Note: the PDK is modified. The flow below ran on IHP SG13G2 with a modified .lib file, in which the cells' delays, pin capacitances and power were randomly rescaled. The results are therefore not those of the original IHP SG13G2. The other PDK files (.lef, .gds, wire RC) are unchanged.

$ cat src/rtl/prio_arbiter_pkg.sv
// Shared types and constants for the four-requester priority arbiter.
package prio_arbiter_pkg;

  localparam int NUM_REQ = 4;
  localparam int ID_W    = 2;

  typedef enum logic {IDLE = 1'b0, BUSY = 1'b1} state_t;

  function automatic logic [NUM_REQ-1:0] onehot(input logic [ID_W-1:0] id);
    return 4'b0001 << id;
  endfunction

endpackage

$ cat src/rtl/prio_enc4.sv
// Combinational 4-to-2 priority encoder; bit 3 wins.
module prio_enc4 (
  input  logic [3:0] vec,
  output logic [1:0] id,
  output logic       any
);

  // Highest set bit selects the index; any flags a nonzero vector.
  always_comb begin
    id  = 2'd0;
    any = 1'b1;
    if (vec[3]) begin
      id = 2'd3;
    end else if (vec[2]) begin
      id = 2'd2;
    end else if (vec[1]) begin
      id = 2'd1;
    end else if (vec[0]) begin
      id = 2'd0;
    end else begin
      any = 1'b0;
    end
  end

endmodule

$ cat src/rtl/prio_arbiter_4.sv
// Fixed-priority four-requester arbiter with a hold limit and a one-round
// mask on requesters whose grant timed out.
module prio_arbiter_4
  import prio_arbiter_pkg::*;
#(
  parameter int MAX_HOLD = 16
) (
  input  logic               clk,
  input  logic               rst,
  input  logic [NUM_REQ-1:0] req,
  output logic [NUM_REQ-1:0] gnt,
  output logic [ID_W-1:0]    gnt_id,
  output logic               gnt_valid,
  output logic               timeout
);

  localparam int CNT_W = $clog2(MAX_HOLD + 1);
  localparam logic [CNT_W-1:0] HOLD_MAX = CNT_W'(MAX_HOLD);

  state_t             state_r;
  logic [NUM_REQ-1:0] mask_r;
  logic [CNT_W-1:0]   hold_cnt_r;

  logic [NUM_REQ-1:0] masked_s;
  logic [NUM_REQ-1:0] eff_req_s;
  logic [NUM_REQ-1:0] mask_nxt_s;
  logic               fallback_s;
  logic               release_s;
  logic               limit_s;
  logic [ID_W-1:0]    id_s;
  logic               any_s;

  // Effective request vector; falls back to raw req when the mask blocks everyone.
  always_comb begin
    masked_s   = req & ~mask_r;
    fallback_s = (masked_s == 4'b0000) && (req != 4'b0000);
    if (fallback_s) begin
      eff_req_s = req;
    end else begin
      eff_req_s = masked_s;
    end
  end

  prio_enc4 u_enc (
    .vec (eff_req_s),
    .id  (id_s),
    .any (any_s)
  );

  // Release takes precedence over the limit when both occur at the same edge.
  always_comb begin
    release_s = ~req[gnt_id];
    limit_s   = (hold_cnt_r == HOLD_MAX);
  end

  // Next round mask; a bit never survives its requester going low.
  always_comb begin
    mask_nxt_s = mask_r;
    case (state_r)
      IDLE: begin
        mask_nxt_s = fallback_s ? 4'b0000 : mask_r;
        mask_nxt_s = any_s ? (mask_nxt_s & onehot(id_s)) : mask_nxt_s;
      end
      BUSY: begin
        if (!release_s && limit_s) begin
          mask_nxt_s = mask_r | onehot(gnt_id);
        end else begin
          mask_nxt_s = mask_r;
        end
      end
      default: mask_nxt_s = 4'b0000;
    endcase
    mask_nxt_s = mask_nxt_s & req;
  end

  // Grant state machine with registered outputs.
  always_ff @(posedge clk) begin
    if (rst) begin
      state_r    <= IDLE;
      mask_r     <= 4'b0000;
      hold_cnt_r <= '0;
      gnt        <= 4'b0000;
      gnt_id     <= 2'd0;
      gnt_valid  <= 1'b0;
      timeout    <= 1'b0;
    end else begin
      timeout <= 1'b0;
      mask_r  <= mask_nxt_s;
      case (state_r)
        IDLE: begin
          if (any_s) begin
            gnt        <= onehot(id_s);
            gnt_id     <= id_s;
            gnt_valid  <= 1'b1;
            hold_cnt_r <= CNT_W'(1);
            state_r    <= BUSY;
          end
        end
        BUSY: begin
          if (release_s) begin
            gnt       <= 4'b0000;
            gnt_valid <= 1'b0;
            state_r   <= IDLE;
          end else if (limit_s) begin
            gnt       <= 4'b0000;
            gnt_valid <= 1'b0;
            timeout   <= 1'b1;
            state_r   <= IDLE;
          end else begin
            hold_cnt_r <= hold_cnt_r + CNT_W'(1);
          end
        end
        default: begin
          gnt       <= 4'b0000;
          gnt_valid <= 1'b0;
          state_r   <= IDLE;
        end
      endcase
    end
  end

endmodule

$ cat config.mk
export PLATFORM = ihp-sg13g2
export DESIGN_NAME = prio_arbiter_4
export DESIGN_NICKNAME = d
export VERILOG_FILES = /design/src/rtl/prio_arbiter_pkg.sv /design/src/rtl/prio_enc4.sv /design/src/rtl/prio_arbiter_4.sv
export SDC_FILE = /design/constraint.sdc
export NUM_CORES = 1
export LEC_CHECK = 0
export ABC_AREA = 1
export CORE_AREA = 20 20 83 86
export DETAILED_ROUTE_END_ITERATION = 16
export DIE_AREA = 0 0 103 106
export DONT_BUFFER_PORTS = 1
export GPL_TIMING_DRIVEN = 0
export LIB_FILES = /design/modified/sg13g2_stdcell_typ_1p20V_25C.lib
export PLACE_DENSITY = 0.75
export RECOVER_POWER = 50
export SLEW_MARGIN = 20
export SYNTH_ARGS = -nofsm -noshare
export SYNTH_HDL_FRONTEND = slang
export SYNTH_SLANG_ARGS = --single-unit
$ cat constraint.sdc
create_clock -name clk -period 1.01 [get_ports clk]
set_input_delay 0.202 -clock clk [delete_from_list [all_inputs] [get_ports clk]]
set_output_delay 0.202 -clock clk [all_outputs]
set_load 0.05 [all_outputs]
$ cat ihp-sg13g2_excerpts/config.mk
# Some lines of ihp-sg13g2/config.mk
# A value set with ?= is a default, which the design's own settings replace.
export DONT_USE_CELLS += \
sg13g2_lgcp_1 \
sg13g2_sighold \
sg13g2_slgcp_1 \
sg13g2_dfrbp_2
export CORE_MARGIN ?= 17.5
export PLACE_DENSITY ?= 0.65
export MIN_ROUTING_LAYER    ?= Metal2
export MAX_ROUTING_LAYER    ?= Metal5
$ cat ihp-sg13g2_excerpts/tech.lef
# Some lines of ihp-sg13g2/lef/sg13g2_tech.lef
LAYER Metal2
  TYPE ROUTING ;
  DIRECTION VERTICAL ;
  PITCH 0.48 ;
  WIDTH 0.20 ;
END Metal2
LAYER Metal3
  TYPE ROUTING ;
  DIRECTION HORIZONTAL ;
  PITCH 0.42 ;
  WIDTH 0.20 ;
END Metal3
LAYER Metal4
  TYPE ROUTING ;
  DIRECTION VERTICAL ;
  PITCH 0.48 ;
  WIDTH 0.20 ;
END Metal4
LAYER Metal5
  TYPE ROUTING ;
  DIRECTION HORIZONTAL ;
  PITCH 0.42 ;
  WIDTH 0.20 ;
END Metal5
# Some lines of ihp-sg13g2/lef/sg13g2_stdcell.lef
SITE CoreSite
  CLASS CORE ;
  SIZE 0.48 BY 3.78 ;
END CoreSite
$ cat ihp-sg13g2_excerpts/setRC.tcl
# Some lines of ihp-sg13g2/setRC.tcl
# kohm/um and pF/um, for estimates until the routed wires are extracted.
set_layer_rc -layer Metal2 -resistance 2.53519E-03 -capacitance 1.69121E-04
set_layer_rc -layer Metal3 -resistance 1.54329E-03 -capacitance 1.82832E-04
set_layer_rc -layer Metal4 -resistance 6.31424E-04 -capacitance 1.66454E-04
set_layer_rc -layer Metal5 -resistance 6.84051E-04 -capacitance 8.57431E-05
set_wire_rc -signal -resistance 2.07259E-03 -capacitance 1.73072E-04
set_wire_rc -clock -resistance 2.48603E-03 -capacitance 1.44812E-04
$ cat ihp-sg13g2_excerpts/modified/cells.lib
/* modified .lib (not the original values) */
/* An excerpt, not the whole library; the values are the modified ones that the flow read. Cells:
   for some kinds of gate, the type with the most total area after synthesis of the first run. Some
   cells of the worst setup path after synthesis of the first run are included. Some of that path's
   arcs have their delay table, with only the index points near the path's slews and loads. Of an
   arc's conditions, only those that set its delay on the path are kept. Further tables are
   examples, with their first few index points only. Other cells, attributes and tables are omitted.
   */
/* /design/modified/sg13g2_stdcell_typ_1p20V_25C.lib (modified) */
library (sg13g2_stdcell_typ_1p20V_25C) {
  delay_model : table_lookup;
  capacitive_load_unit (1,pf);
  leakage_power_unit : "1pW";
  time_unit : "1ns";
  voltage_unit : "1V";
  nom_voltage : 1.2;
  power_lut_template (POWER_7x7ds1) {
    variable_1 : input_transition_time;
    variable_2 : total_output_net_capacitance;
  }
  lu_table_template (TIMING_DELAY_7x7ds1) {
    variable_1 : input_net_transition;
    variable_2 : total_output_net_capacitance;
  }
  power_lut_template (passive_POWER_7x1ds1) {
    variable_1 : input_transition_time;
  }
  cell (sg13g2_a21oi_1) {
    area : 9.072;
    cell_leakage_power : 58.3833;
    pin (Y) {
      direction : "output";
      function : "!((A1*A2)+B1)";
      timing () {
        related_pin : "A1";
        timing_sense : negative_unate;
        timing_type : combinational;
        cell_rise (TIMING_DELAY_7x7ds1) {
          index_1 ("0.0186, 0.0966");
          index_2 ("0.001, 0.0234");
          values ( \
            "0.0572304, 0.218018", \
            "0.0886303, 0.257618" \
          );
        }
      }
    }
    pin (A1) {
      direction : "input";
      capacitance : 0.00346601;
    }
    pin (A2) {
      direction : "input";
      capacitance : 0.00350691;
    }
    pin (B1) {
      direction : "input";
      capacitance : 0.00331003;
    }
  }
  cell (sg13g2_buf_2) {
    area : 9.072;
    cell_leakage_power : 121.635;
    pin (X) {
      direction : "output";
      function : "A";
      timing () {
        related_pin : "A";
        timing_sense : positive_unate;
        timing_type : combinational;
        cell_rise (TIMING_DELAY_7x7ds1) {
          index_1 ("0.0186, 0.0966");
          index_2 ("0.001, 0.0468, 0.078");
          values ( \
            "0.0527042, 0.11863, 0.159769", \
            "0.0878979, 0.15484, 0.195934" \
          );
        }
      }
    }
    pin (A) {
      direction : "input";
      capacitance : 0.00293357;
    }
  }
  cell (sg13g2_dfrbpq_1) {
    area : 48.9888;
    cell_leakage_power : 239.943;
    pin (Q) {
      direction : "output";
      function : "IQ";
      timing () {
        related_pin : "CLK";
        timing_sense : non_unate;
        timing_type : rising_edge;
        cell_rise (TIMING_DELAY_7x7ds1) {
          index_1 ("0.0186, 0.0966");
          index_2 ("0.039, 0.0648, 0.108");
          values ( \
            "0.323144, 0.410825, 0.556666", \
            "0.369823, 0.457068, 0.603006" \
          );
        }
      }
    }
    pin (CLK) {
      direction : "input";
      capacitance : 0.00254811;
      internal_power () {
        rise_power (passive_POWER_7x1ds1) {
          index_1 ("0.0186, 0.0966");
          values ( \
            "0.0193319, 0.0186559" \
          );
        }
      }
    }
    pin (D) {
      direction : "input";
      capacitance : 0.00130605;
    }
    pin (RESET_B) {
      direction : "input";
      capacitance : 0.00467973;
    }
    ff (IQ,IQN) {
      clear : "RESET_B'";
      clocked_on : "CLK";
      next_state : "D";
    }
  }
  cell (sg13g2_inv_1) {
    area : 5.4432;
    cell_leakage_power : 30.8716;
    pin (Y) {
      direction : "output";
      function : "!(A)";
      timing () {
        related_pin : "A";
        timing_sense : negative_unate;
        timing_type : combinational;
        cell_fall (TIMING_DELAY_7x7ds1) {
          index_1 ("0.0186, 0.0966, 0.174, 0.3294");
          index_2 ("0.001, 0.0234");
          values ( \
            "0.0224687, 0.0815275", \
            "0.0448431, 0.13317", \
            "0.0569597, 0.171641", \
            "0.072284, 0.229209" \
          );
        }
      }
      internal_power () {
        related_pin : "A";
        rise_power (POWER_7x7ds1) {
          index_1 ("0.0186, 0.0966");
          index_2 ("0.001, 0.0234, 0.039");
          values ( \
            "0.00201943, 0.00259686, 0.00258892", \
            "0.00201883, 0.00227543, 0.00237739" \
          );
        }
      }
    }
    pin (A) {
      direction : "input";
      capacitance : 0.00229396;
    }
  }
  cell (sg13g2_nand2_1) {
    area : 7.2576;
    cell_leakage_power : 34.9356;
    pin (Y) {
      direction : "output";
      function : "!(A*B)";
    }
    pin (A) {
      direction : "input";
      capacitance : 0.00256848;
    }
    pin (B) {
      direction : "input";
      capacitance : 0.00265053;
    }
  }
  cell (sg13g2_nand2b_2) {
    area : 14.5152;
    pin (Y) {
      direction : "output";
      function : "!(!A_N*B)";
      timing () {
        related_pin : "B";
        timing_sense : negative_unate;
        timing_type : combinational;
        cell_rise (TIMING_DELAY_7x7ds1) {
          index_1 ("0.0186, 0.0966");
          index_2 ("0.001, 0.0468");
          values ( \
            "0.0234825, 0.100351", \
            "0.0448529, 0.149909" \
          );
        }
      }
    }
    pin (A_N) {
      direction : "input";
      capacitance : 0.00195772;
    }
    pin (B) {
      direction : "input";
      capacitance : 0.00499794;
    }
  }
  cell (sg13g2_nor2_1) {
    area : 7.2576;
    cell_leakage_power : 65.5096;
    pin (Y) {
      direction : "output";
      function : "!(A+B)";
      timing () {
        related_pin : "A";
        timing_sense : negative_unate;
        timing_type : combinational;
        cell_rise (TIMING_DELAY_7x7ds1) {
          index_1 ("0.0186, 0.0966");
          index_2 ("0.001, 0.0234");
          values ( \
            "0.049079, 0.202313", \
            "0.0767644, 0.238727" \
          );
        }
      }
    }
    pin (A) {
      direction : "input";
      capacitance : 0.00337515;
    }
    pin (B) {
      direction : "input";
      capacitance : 0.00324016;
    }
  }
  cell (sg13g2_o21ai_1) {
    area : 9.072;
    cell_leakage_power : 74.7176;
    pin (Y) {
      direction : "output";
      function : "!((A1+A2)*B1)";
      timing () {
        related_pin : "B1";
        timing_sense : negative_unate;
        timing_type : combinational;
        when : "(!A1 * A2)";
        cell_rise (TIMING_DELAY_7x7ds1) {
          index_1 ("0.0186, 0.0966");
          index_2 ("0.001, 0.0234, 0.039");
          values ( \
            "0.0222796, 0.0882835, 0.132728", \
            "0.0424932, 0.125168, 0.170579" \
          );
        }
      }
      internal_power () {
        related_pin : "B1";
        rise_power (POWER_7x7ds1) {
          index_1 ("0.0186, 0.0966");
          index_2 ("0.001, 0.0234");
          values ( \
            "0.00165709, 0.00215961", \
            "0.00150703, 0.00192866" \
          );
        }
      }
    }
    pin (A1) {
      direction : "input";
      capacitance : 0.0034727;
    }
    pin (A2) {
      direction : "input";
      capacitance : 0.00344082;
    }
    pin (B1) {
      direction : "input";
      capacitance : 0.00330592;
    }
  }
  cell (sg13g2_tiehi) {
    area : 7.2576;
    cell_leakage_power : 36.5816;
    pin (L_HI) {
      direction : "output";
      function : "1";
    }
  }
}
(results with the modified .lib)
**After elaboration in Yosys (flattened, before gate mapping)**

Index checks and enable logic that the tools add are counted.

- ROM bits: 0
- Input bits: 6
- Register bits after elaboration: 18
- Bits in latches: 0
- Output and inout bits: 8
- Word-level logic and storage cells: 62
- Memories: 0
- RAM bits: 0

- Divide/modulo/power cells: 0
- Order comparisons: 1
- Reduce and logical (&&, ||, !) cells: 8
- Add/sub/neg operators: 1
- Bitwise operators: 7
- Equal/unequal tests: 5
- Mux-type cells: 31
- Multiply operators: 0
- Shift-type cells: 2

Operators by type and width:

| cell | number |
|---|---|
| $mux W4 | 7 |
| $pmux W4 S2 | 2 |
| $mux W5 | 3 |
| $mux W1 | 13 |
| $and A4 B4 Y4 | 3 |
| $pmux W5 S2 | 1 |
| $shl A1 B2 Y4 const A | 2 |
| $add A5 B1 Y5 const B | 1 |
| $eq A5 B5 Y1 const B | 1 |
| $logic_not A4 Y1 | 1 |
| $mux W2 | 2 |
| $ne A2 B2 Y1 const B | 2 |
| $not A4 Y4 | 1 |
| $or A4 B4 Y4 | 1 |
| $pmux W1 S2 | 2 |
| $reduce_and A2 Y1 | 2 |
| $reduce_bool A4 Y1 | 1 |
| $lt A2 B3 Y1 const B | 1 |
| $ne A3 B3 Y1 const B | 1 |
| $reduce_and A3 Y1 | 1 |
| $reduce_or A3 Y1 | 1 |
| $bmux W1 S2 | 1 |
| $logic_and A1 B1 Y1 | 2 |
| $ne A2 B1 Y1 const B | 1 |
| $not A1 Y1 | 2 |

**Logic depth before layout (Yosys ltp)**

Gate-level depths: netlist of the first run.

- Depth in word-level cells: 13
- Gate-level depth with buffers: 12
- Depth with buffers taken out: 12

**By module**

Synthesis of the first run repeated with hierarchy kept, for this count alone.

- Cell total of the unflattened synthesis: 171
- Area total of the unflattened synthesis: 2099.2 um^2

Modules (own cells, without submodules):

| module | sequential area each (um^2) | instances | cells an instance | area each (um^2) |
|---|---|---|---|---|
| prio_arbiter_4 | 881.8 | 1 | 164 | 2041.1 |
| prio_enc4 | 0.0 | 1 | 7 | 58.1 |

**Worst setup path after synthesis of the first run**

OpenSTA, ideal clock, no wires.

- Kind: reg2reg
- Start point: register gnt_id[0]
- End point: register hold_cnt_r[3]
- Stages on the path, launching flop included: 13
- Arrival: 1150 ps
- Clock period less this slack: 1291 ps
- Setup time: 141 ps
- Required time: 869 ps
- Path buffers: 0
- Slack: -281 ps
- Cell sequence: dfrbpq_1 inv_1 nand3_1 inv_1 nor2_1 nand2b_1 nand2b_2 nand2_2 o21ai_1 nand2_1 inv_1 nand2_1 inv_1

- Word-level cells in the longest chain between the ends: 4

Ends and longest elaborated chain:

| item | RTL line | RTL |
|---|---|---|
| from (decl) | prio_arbiter_4.sv:12 | `output logic [ID_W-1:0] gnt_id,` |
| from (signal assigned) | prio_arbiter_4.sv:93 | `gnt_id <= id_s;` |
| $bmux W1 S2 | prio_arbiter_4.sv:52 | `release_s = ~req[gnt_id];` |
| $mux W1 (not written as such) | prio_arbiter_4.sv:52 |  |
| $ne A2 B1 Y1 (no source line) | - |  |
| $reduce_and A3 Y1 (no source line) | - |  |
| to (signal assigned) | prio_arbiter_4.sv:110 | `hold_cnt_r <= hold_cnt_r + CNT_W'(1);` |
| to (decl) | prio_arbiter_4.sv:22 | `logic [CNT_W-1:0] hold_cnt_r;` |

Every way passes these cells. The select of a mux whose other input is x is not followed.
A chain may end at the register's enable or synchronous reset.

**Worst setup path after layout of the first run**

- Start point: register gnt_id[0]
- End point: register hold_cnt_r[4]

Same word-level chain as after synthesis.

**Cells and area after synthesis of the first run, for the excerpt's cell types**

Cells by type:

| cell | number | area of all instances (um^2) |
|---|---|---|
| dfrbpq_1 | 18 | 881.8 |
| o21ai_1 | 24 | 217.7 |
| inv_1 | 39 | 212.3 |
| nand2_1 | 23 | 166.9 |
| nor2_1 | 7 | 50.8 |
| a21oi_1 | 3 | 27.2 |
| nand2b_2 | 1 | 14.5 |
| buf_2 | 1 | 9.1 |
| tiehi | 1 | 7.3 |
| other types (10) | 23 | 223.2 |
| all cells | 140 | 1810.8 |

**Worst setup path after synthesis of the first run, arc by arc**

OpenSTA, ideal clock, no wires.

- Kind: reg2reg
- Launch clock arrival: 0.0000 ns

Arcs:

| cell | timing arc | edge in and out | input slew (ns) | fanout | load (pF) | cell delay (ns) | arrival at the output (ns) |
|---|---|---|---|---|---|---|---|
| dfrbpq_1 | CLK to Q | rise to rise | 0.0000 | 4 | 0.0577 | 0.3756 | 0.3756 |
| inv_1 | A to Y | rise to fall | 0.2934 | 3 | 0.0084 | 0.1176 | 0.4932 |
| nand3_1 | A to Y | fall to rise | 0.0883 | 2 | 0.0059 | 0.0748 | 0.5680 |
| inv_1 | A to Y | rise to fall | 0.0927 | 1 | 0.0034 | 0.0530 | 0.6211 |
| nor2_1 | A to Y | fall to rise | 0.0353 | 1 | 0.0028 | 0.0674 | 0.6885 |
| nand2b_1 | B to Y | rise to fall | 0.0516 | 2 | 0.0072 | 0.0872 | 0.7757 |
| nand2b_2 | B to Y | fall to rise | 0.0675 | 4 | 0.0146 | 0.0650 | 0.8407 |
| nand2_2 | A to Y | rise to fall | 0.0557 | 5 | 0.0170 | 0.0884 | 0.9291 |
| o21ai_1 | B1 to Y | fall to rise | 0.0778 | 2 | 0.0049 | 0.0514 | 0.9805 |
| nand2_1 | A to Y | rise to fall | 0.0755 | 1 | 0.0022 | 0.0612 | 1.0418 |
| inv_1 | A to Y | fall to rise | 0.0424 | 1 | 0.0026 | 0.0357 | 1.0774 |
| nand2_1 | A to Y | rise to fall | 0.0270 | 1 | 0.0022 | 0.0441 | 1.1215 |
| inv_1 | A to Y | fall to rise | 0.0345 | 1 | 0.0013 | 0.0287 | 1.1502 |

- Arrival: 1.1502 ns
- Required time: 0.8692 ns
- Slack: -0.2811 ns

(results with the modified .lib)
==> results of run 1 <==
-- per-stage QoR --
| step | hold slack, ns | util [%] | worst slack, ns |
|---|---|---|---|
| 2_1_floorplan | 0.314 | - | -0.131 |
| 3_3_place_gp | 0.323 | 51.5 | -0.257 |
| 3_5_place_dp | 0.326 | 51.7 | -0.300 |
| 4_1_cts | 0.134 | 59.3 | -0.247 |
| 5_1_grt | 0.125 | 62.2 | -0.428 |
| 6_report | 0.143 | 62.2 | -0.326 |
-- routing by layer --
layer   part of all wire (%)  routed length [um]  vias up
Metal5                 0.081                   3        -
Metal3                    38                1410       45
Metal4                   5.7                 212        2
Metal1                     -                   -      535
Metal2                    56                2090      438
-- sequential cells by signal, summed over array words and instances, names as in the netlist --
name        count
gnt_id          2
mask_r          4
hold_cnt_r      5
gnt_valid       1
state_r         1
timeout         1
gnt             4
-- cell usage in the layout (no fill, tap or decap) --
cell       n
inv_1     29
buf_1     29
o21ai_1   24
tiehi     18
nand2_1   14
inv_2     13
dfrbpq_1  12
nand2_2   11
buf_2     11
nand3_1    8
dfrbpq_2   6
nor2_1     5
nor2_2     3
nand4_1    2
nand2b_1   2
nor3_1     2
a21oi_1    2
inv_4      1
nand2b_2   1
nor2b_2    1
nand3b_1   1
nor3_2     1
a21oi_2    1
buf_8      1
-- layout make-up --
type	instances	area, sq um
clock inverter	1	5.44
fill	221	1430
tie	18	131
clock buffer	7	59.9
timing repair buffer	33	265
sequential	18	893
multi-input combinational	78	728
buffer	1	9.07
inverter	42	258
-- critical path, stage by stage, from the launching register on --
cell and delay (ns):
dfrbpq_2 0.36, inv_4 0.07, nand3_1 0.06, inv_1 0.06
nor2_2 0.06, nand2b_1 0.12, nand2b_2 0.10, nand2_2 0.09
o21ai_1 0.06, buf_1 0.08, inv_1 0.05, a21oi_2 0.08
-- how the worst min path moves through the flow --
stage | from | endpoint | slack, ns | cells after the start
after floorplan | mask_r[1] | mask_r[1] | 0.31 | 2
after global placement | req[0] | mask_r[0] | 0.32 | 2
after detailed placement | req[0] | mask_r[0] | 0.33 | 2
final | req[1] | mask_r[1] | 0.14 | 2
after global routing | req[0] | mask_r[0] | 0.13 | 2
after CTS | req[0] | mask_r[0] | 0.13 | 2
-- cell families after synthesis --
group | share of synthesized area (%)
simple gates | 23.9
flops | 48.7
other cells | 0.401
compound gates | 13.5
buf+inv | 13.4
-- where the power goes --
group | switching (mW) | internal (mW)
sequential | 0.0480 | 1.75
combinational | 0.120 | 0.0970
clock | 0.156 | 0.147
total | 0.324 | 2.00
-- repair_timing --
item / 4_1_cts / 5_1_grt
setup buffers: 26 / 45
gates resized for setup: 17 / 15
setup endpoints to repair: 18 / 18
hold endpoints to repair: 0 / 0
pin swaps: 9 / 10
==> impl_metrics.ini, run 1 <==
[logic_synthesis]
yosys_warnings = 1
synth_flop_cell = dfrbpq_1
synth_top_area_share_pct = 48.7
seq_area_frac_synth_pct = 48.7
synth_cells = 140
post-synth-top-area-cell = dfrbpq_1
yosysUniqueCellTypes = 19
yosys_register_bits = 18
synthTopCellsByArea = dfrbpq_1, o21ai_1, inv_1, nand2_1, nand3_1
avgSynthCellArea_sq_um = 12.9
synth_most_common_cell = inv_1
netlist_top_cells_count = inv_1, o21ai_1, nand2_1
synthesis.area_sq_um = 1810

[route]
dr_total_vias = 1020
drtIter0Drc = 65
drc = 0
viasPerCell = 5.15
routed_wl_um = 3720
drtPass1Iterations = 4
postRouteAntennaNets = 0
routedWlPerCell_um = 18.8

[timing]
finalSetupTns_ns = -4.51
tightest_slew_ns = 0.316
finalClockSkew_ns = 0.0161
drv_fanout = 0
hold_violations = 0
fmax_mhz = 749
worst_slack_ns = -0.326
slew_headroom_pct = 87.4
fin_crit_sh_pct = 132
slew_violations = 0
grt_setup_unrepaired = true
fin_crit_ns = 1.34
finalSetupViolCount = 18

[layout]
drive_above_1_share_pct = 25.3
fin_area_sq_um = 2350
stdcell_count = 198
antennaDiodeCount = 0
nNetsFinal = 203
syn_to_final_growth_pct = 29.7

[global_routing]
track_usage_pct = 4.89
grt_max_degree = 9
gr-total-overflow = 0
gr-usage-metal2_pct = 14.1
grt.busiest_layer = Metal2
gr-usage-metal4_pct = 0
grt_pass1_vias = 944
grt_pass1_wl_um = 5620
grt_use_metal3_pct = 6.65
antenna_found_initial = 0

[clocking]
cts-buffers-inserted = 5
tritoncts = built
ctsLongestPathBuffers = 2
cts_hold_buf = 0
clk_pin_slew_worst_paths_ns = 0.06
htree_levels = 2
clock-root-buffer = buf_2
clock_sinks = 18
clk-insertion-delay-late_ns = 0.18

[place]
dp.cells = 158
gp_congestion = 0.491
io_buffers = 0
placement.cell_area_sq_um = 1950
dp_hpwl_um = 2430

[outcome]
failed_checks = negative setup slack
status = finished with violations

[floorplan]
die_x_um = 103
n_tap_cell = 0
io_pins = 14
dieArea_sq_um = 10900
initial_utilization_pct = 48.0
placementRows = 16
core-area_sq_um = 3770
die_height_um = 106

[critical_path]
r2r_setup_slack_ns = -0.33
crit_fanout = 4
critical_path_class = reg2reg
worst_r2r_endpoint = hold_cnt_r[4]
r2r_start = gnt_id[0]
crit_end = hold_cnt_r[4]
reg2reg_depth = 11
arrival_ns = 1.37
crit_path_end_kind = flop
critPathLaunchType = flop
worstPathRequired_ns = 1.04
cp-startpoint = gnt_id[0]

[power_and_ir_drop]
irDropWorstVdd_v = 0.0140
p_leak_nw = 58.5
power_density_nw_per_um2 = 988
p_total_mw = 2.32

[job]
max_cap_violations = 0

[worst_hold_path]
hold_path.class = in2reg
Note: power is estimated with default switching activity, not from simulation.
==> run 2, diff against run 1 <==
--- a/config.mk
+++ b/config.mk
@@ -12,6 +12,7 @@
 export DONT_BUFFER_PORTS = 1
 export GPL_TIMING_DRIVEN = 0
 export LIB_FILES = /design/modified/sg13g2_stdcell_typ_1p20V_25C.lib
+export MAX_ROUTING_LAYER = Metal4
 export PLACE_DENSITY = 0.75
 export RECOVER_POWER = 50
 export SLEW_MARGIN = 20
==> constraint.sdc (replaced) <==
create_clock -name clk -period 1.1 [get_ports clk]
set_input_delay 0.22 -clock clk [delete_from_list [all_inputs] [get_ports clk]]
set_output_delay 0.22 -clock clk [all_outputs]
set_load 0.05 [all_outputs]
(results with the modified .lib)
==> run 2 against run 1 <==
  * Power shrank 8.7%
  * Sequential cell count is the same
  * Maximum frequency shrank 3.5%
  * The run still ends with negative setup slack unresolved
  * Wire length grew 0.75%
  * Final area shrank 1.0%
  * Critical path depth grew 1
  * Critical endpoint is now hold_cnt_r[3]
  * Sequential power shrank 8%
  * Combinational power shrank 13%
  * Clock power shrank 9.2%
  * First-iteration DRC count grew 46%
  * Worst hold slack gained 0.0080 ns
  * Core utilization shrank 0.62 points
==> impl_metrics.ini, run 2 (synthesized netlist as in run 1, its figures left out) <==
[critical_path]
critical_path_class = reg2reg
critPathTopFamily = simple AND/OR/NAND/NOR gates
crit_path_end_kind = flop
r2r_setup_slack_ns = -0.28
cp-startpoint = gnt_id[1]
path_cells = inv_2, nand2_1, nor2_2, nor2_2, nand2b_1, nand2b_2, nand2_2, o21ai_1, nand2_1, inv_2, nand2_2, inv_1
worst-path-buf-inv = 3
cp_num_cells = 12
critPathSlowestCell = dfrbpq_2
worstPathRequired_ns = 1.14
crit_fanout = 5
r2r_start = gnt_id[1]
reg2reg_depth = 12
critPathLaunchType = flop
arrival_ns = 1.43
crit_path_max_incr_delay_ns = 0.36
crit_end = hold_cnt_r[3]
worst_r2r_endpoint = hold_cnt_r[3]

[clocking]
htree_levels = 2
tritoncts = built
clock_sinks = 18
cts_hold_buf = 0
clk-insertion-delay-late_ns = 0.18
clock-root-buffer = buf_2
ctsLongestPathBuffers = 2
cts-buffers-inserted = 5
clk_pin_slew_worst_paths_ns = 0.05

[worst_hold_path]
hold_path.class = in2reg

[job]
max_cap_violations = 0

[power_and_ir_drop]
seqPwrFrac_pct = 78.0
power.internal_mw = 1.82
p_leak_nw = 62.2
p_total_mw = 2.12
netSwitchingFraction_pct = 13.9
p_switching_mw = 0.294
irDropWorstVdd_v = 0.00746
pwr-share-clk_pct = 13.0
power_density_nw_per_um2 = 911
combPwrFrac_pct = 8.9

[timing]
fmax_mhz = 722
finalSetupViolCount = 17
finalClockSkew_ns = 0.00681
fin_crit_ns = 1.38
drv_fanout = 0
slew_headroom_pct = 87.2
finalSetupTns_ns = -2.68
worst_slack_ns = -0.285
tightest_slew_ns = 0.321
grt_setup_unrepaired = true
fin_crit_sh_pct = 126
hold_violations = 0
slew_violations = 0

[floorplan]
io_pins = 14
placementRows = 16
core-area_sq_um = 3770
dieArea_sq_um = 10900
die_height_um = 106
die_x_um = 103
initial_utilization_pct = 48.0
n_tap_cell = 0

[layout]
n_fill_cell = 195
regMostFlops = hold_cnt_r
largest_reg_flops = 5
antennaDiodeCount = 0
syn_to_final_growth_pct = 28.4
fin_area_sq_um = 2320
stdcell_count = 196
layout_common_cells = inv_1, buf_1, o21ai_1
drive_above_1_share_pct = 22.4
nNetsFinal = 201
reg_top3 = hold_cnt_r x5, gnt x4, mask_r x4
layout_commonest_cell = inv_1

[global_routing]
antenna_found_initial = 0
grt_pass1_vias = 934
grt_max_degree = 9
gr-total-overflow = 0
track_usage_pct = 6.51
grt_pass1_wl_um = 5440

[route]
drtPass1Iterations = 4
drc = 0
postRouteAntennaNets = 0
routedWlPerCell_um = 19.1
drtIter0Drc = 95
dr_total_vias = 1033
routed_wl_um = 3740
viasPerCell = 5.27

[outcome]
status = finished with violations
failed_checks = negative setup slack

[place]
dp.cells = 158
gp_congestion = 0.604
io_buffers = 0
dp_hpwl_um = 2440
placement.cell_area_sq_um = 1950
-- run 2: cell count changes in the layout (fill, tap and decap cells not counted), moves of 2 or more --
| cell | before | now |
|---|---|---|
| buf_2 | 11 | 6 |
| inv_1 | 29 | 33 |
| inv_2 | 13 | 9 |
| buf_1 | 29 | 32 |
| nor2_1 | 5 | 3 |
| nor2_2 | 3 | 5 |
-- run 2: routing by layer --
layer,share of wire (%),up-vias,wire (um),GRT usage [%]
Metal1,-,530,-,-
Metal5,0,-,0,-
Metal4,8.1,0,303,0.138
Metal3,37,55,1400,6.29
Metal2,54,448,2040,13.2
-- run 2: worst min-delay path by stage --
| stage | start | endpoint | slack [ns] | cells past startpoint |
|---|---|---|---|---|
| finish | req[1] | mask_r[1] | 0.15 | 2 |
| global route | req[1] | mask_r[1] | 0.13 | 2 |
| detailed placement | req[1] | mask_r[1] | 0.34 | 2 |
| global placement | mask_r[1] | mask_r[1] | 0.33 | 2 |
| CTS | req[0] | mask_r[0] | 0.15 | 2 |
| floorplan | mask_r[1] | mask_r[1] | 0.31 | 2 |
-- run 2: power by group through the flow --
stage	registers [mW]	logic, mW	clock network (mW)
final	1.65	0.189	0.276
after floorplan	1.67	0.106	0
after global routing	1.65	0.211	0.313
after global placement	1.67	0.122	0
after detailed placement	1.67	0.127	0
after CTS	1.65	0.155	0.287
-- run 2: final cells by class --
cell class	instances	area (sq um)	share of cell area [%]
buffer	1	9.07	0.390
clock buffer	7	59.9	2.58
clock inverter	1	5.44	0.234
inverter	42	250	10.8
multi-input combinational	78	746	32.1
sequential	18	891	38.3
tie	18	131	5.62
timing repair buffer	31	232	9.99
-- run 2: repair_timing --
action                                  CTS  global route
pin swaps                                 7            13
setup buffers                            21            19
gates resized for setup                   9            17
endpoints found under the setup margin   17            18
-- run 2: stage by stage --
step	utilization (%)	hold slack, ns	worst slack [ns]
final	61.6	0.151	-0.285
after global routing	61.6	0.133	-0.404
after CTS	58.0	0.145	-0.172
after detailed placement	51.6	0.343	-0.217
after global placement	51.4	0.335	-0.168
after floorplan	-	0.314	-0.0411
==> run 3, diff against run 2 <==
--- a/config.mk
+++ b/config.mk
@@ -6,15 +6,19 @@
 export NUM_CORES = 1
 export LEC_CHECK = 0
 export ABC_AREA = 1
-export CORE_AREA = 20 20 83 86
+export CELL_PAD_IN_SITES_DETAIL_PLACEMENT = 1
+export CELL_PAD_IN_SITES_GLOBAL_PLACEMENT = 1
+export CORE_MARGIN = 20
+export CORE_UTILIZATION = 42
 export DETAILED_ROUTE_END_ITERATION = 16
-export DIE_AREA = 0 0 103 106
 export DONT_BUFFER_PORTS = 1
 export GPL_TIMING_DRIVEN = 0
 export LIB_FILES = /design/modified/sg13g2_stdcell_typ_1p20V_25C.lib
 export MAX_ROUTING_LAYER = Metal4
-export PLACE_DENSITY = 0.75
+export PLACE_DENSITY = 0.85
 export RECOVER_POWER = 50
+export SETUP_SLACK_MARGIN = 0.2
+export SKIP_CTS_REPAIR_TIMING = 1
 export SLEW_MARGIN = 20
 export SYNTH_ARGS = -nofsm -noshare
 export SYNTH_HDL_FRONTEND = slang
(results with the modified .lib)
==> run 3 against run 2 <==
  * The flow still finishes with violations (negative setup slack)
  * Sequential share of layout area rose by 0.33 points
  * Worst hold slack got worse by 0.0050 ns
  * Via count fell by 2.3%
  * Final cell count fell by 2.6%
  * Power rose by 0.84%
  * Critical endpoint unchanged
  * Largest cell class unchanged
  * Highest routed layer unchanged
==> impl_metrics.ini, run 3 (synthesized netlist as in run 1, its figures left out) <==
[outcome]
status = finished with violations
failed_checks = negative setup slack

[timing]
grt_setup_unrepaired = true
fin_crit_sh_pct = 128
hold_violations = 0
slew_headroom_pct = 87.7
tightest_slew_ns = 0.309
drv_fanout = 0
finalSetupViolCount = 18
worst_slack_ns = -0.304
finalClockSkew_ns = 0.0105
slew_violations = 0
fin_crit_ns = 1.40
fmax_mhz = 712

[floorplan]
initial_utilization_pct = 45.9
placementRows = 16
n_tap_cell = 0
die_height_um = 106
die_x_um = 106
dieArea_sq_um = 11200
core-area_sq_um = 3950
io_pins = 14

[global_routing]
antenna_found_initial = 0
gr-total-overflow = 0
grt_pass1_wl_um = 5520
track_usage_pct = 6.47
grt_pass1_vias = 903
grt_max_degree = 9

[clocking]
htree_levels = 2
cts-buffers-inserted = 5
ctsLongestPathBuffers = 2
clk_pin_slew_worst_paths_ns = 0.06
clock_sinks = 18
tritoncts = built
clock-root-buffer = buf_2
clk-insertion-delay-late_ns = 0.19

[route]
viasPerCell = 5.28
dr_total_vias = 1009
drtIter0Drc = 108
drc = 0
routedWlPerCell_um = 21.6
metal4_length_um = 63
wl_metal2_um = 2500
routed_wl_um = 4130
dr_wl_metal3_um = 1570
drtPass1Iterations = 4
postRouteAntennaNets = 0

[layout]
drive_above_1_share_pct = 27.2
fin_area_sq_um = 2300
layout_commonest_cell = buf_1
syn_to_final_growth_pct = 27.3
n_fill_cell = 302
antennaDiodeCount = 0
stdcell_count = 191
reg_top3 = hold_cnt_r x5, gnt x4, mask_r x4
regMostFlops = hold_cnt_r
layout_common_cells = buf_1, inv_1, o21ai_1
nNetsFinal = 196
regArea_sq_um = 891
multi_input_area_sq_um = 751
utilization_pct = 58.4
largest_reg_flops = 5

[place]
dp_hpwl_um = 2720
placement.cell_area_sq_um = 1950
dp.cells = 158
gp_congestion = 0.577
io_buffers = 0

[power_and_ir_drop]
irDropWorstVdd_v = 0.00467
p_leak_nw = 53.1
power_density_nw_per_um2 = 927
p_total_mw = 2.14

[critical_path]
critPathSlowestCell = dfrbpq_2
worst-path-buf-inv = 4
worstPathRequired_ns = 1.14
crit_fanout = 5
critPathLaunchType = flop
arrival_ns = 1.45
path_cells = inv_4, nand3_1, inv_1, nor2_2, nand2b_1, nand2b_2, nand2_2, o21ai_1, nand2_1, inv_2, nand2_2, inv_2
crit_path_end_kind = flop
critical_path_class = reg2reg
crit_path_max_incr_delay_ns = 0.36
critPathTopFamily = simple AND/OR/NAND/NOR gates

[job]
max_cap_violations = 0

[worst_hold_path]
hold_path.class = in2reg
run 3: layer usage:
metal	share of wire, %	vias to the layer above	GRT usage, %
Metal1	-	523	-
Metal2	60	472	12.6
Metal3	38	14	6.71
Metal4	1.5	0	0
Metal5	0	-	-
run 3: metrics by stage:
step           TNS [ns]  hold slack [ns]  setup slack, ns
2_1_floorplan    -0.187            0.314          -0.0411
5_1_grt           -4.94            0.134           -0.383
3_5_place_dp      -2.55            0.350           -0.253
3_3_place_gp      -1.84            0.329           -0.198
4_1_cts           -2.98            0.142           -0.278
6_report          -3.73            0.146           -0.304
run 3: report_power, final:
part | switching [mW] | total, mW | internal (mW)
registers | 0.0444 | 1.65 | 1.60
logic | 0.116 | 0.199 | 0.0826
clock network | 0.152 | 0.288 | 0.135
run 3: path summary, 6_finish.rpt:
| path | to | cells after the start | slack, ns | from |
|---|---|---|---|---|
| worst min-delay path | mask_r[2] | 2 | 0.15 | req[2] |
| worst max-delay path | hold_cnt_r[3] | 12 | -0.30 | gnt_id[0] |
| worst min register to register | mask_r[0] | 2 | 0.38 | mask_r[0] |
| worst max register to register | hold_cnt_r[3] | 12 | -0.30 | gnt_id[0] |
run 3: worst reg2reg max path: stages, from the launching register on:
cell and delay (ns):
dfrbpq_2 0.36, inv_4 0.07, nand3_1 0.09, inv_1 0.07
nor2_2 0.06, nand2b_1 0.12, nand2b_2 0.10, nand2_2 0.14
o21ai_1 0.07, nand2_1 0.08, inv_2 0.04, nand2_2 0.05
inv_2 0.03
run 3: area by class of cell:
type | instances | share of cell area (%)
Sequential cell | 18 | 38.7
Multi-Input combinational cell | 78 | 32.6
Inverter | 42 | 11.6
Timing Repair Buffer | 26 | 8.27
Tie cell | 18 | 5.67
Clock buffer | 7 | 2.60
Buffer | 1 | 0.394
Clock inverter | 1 | 0.236
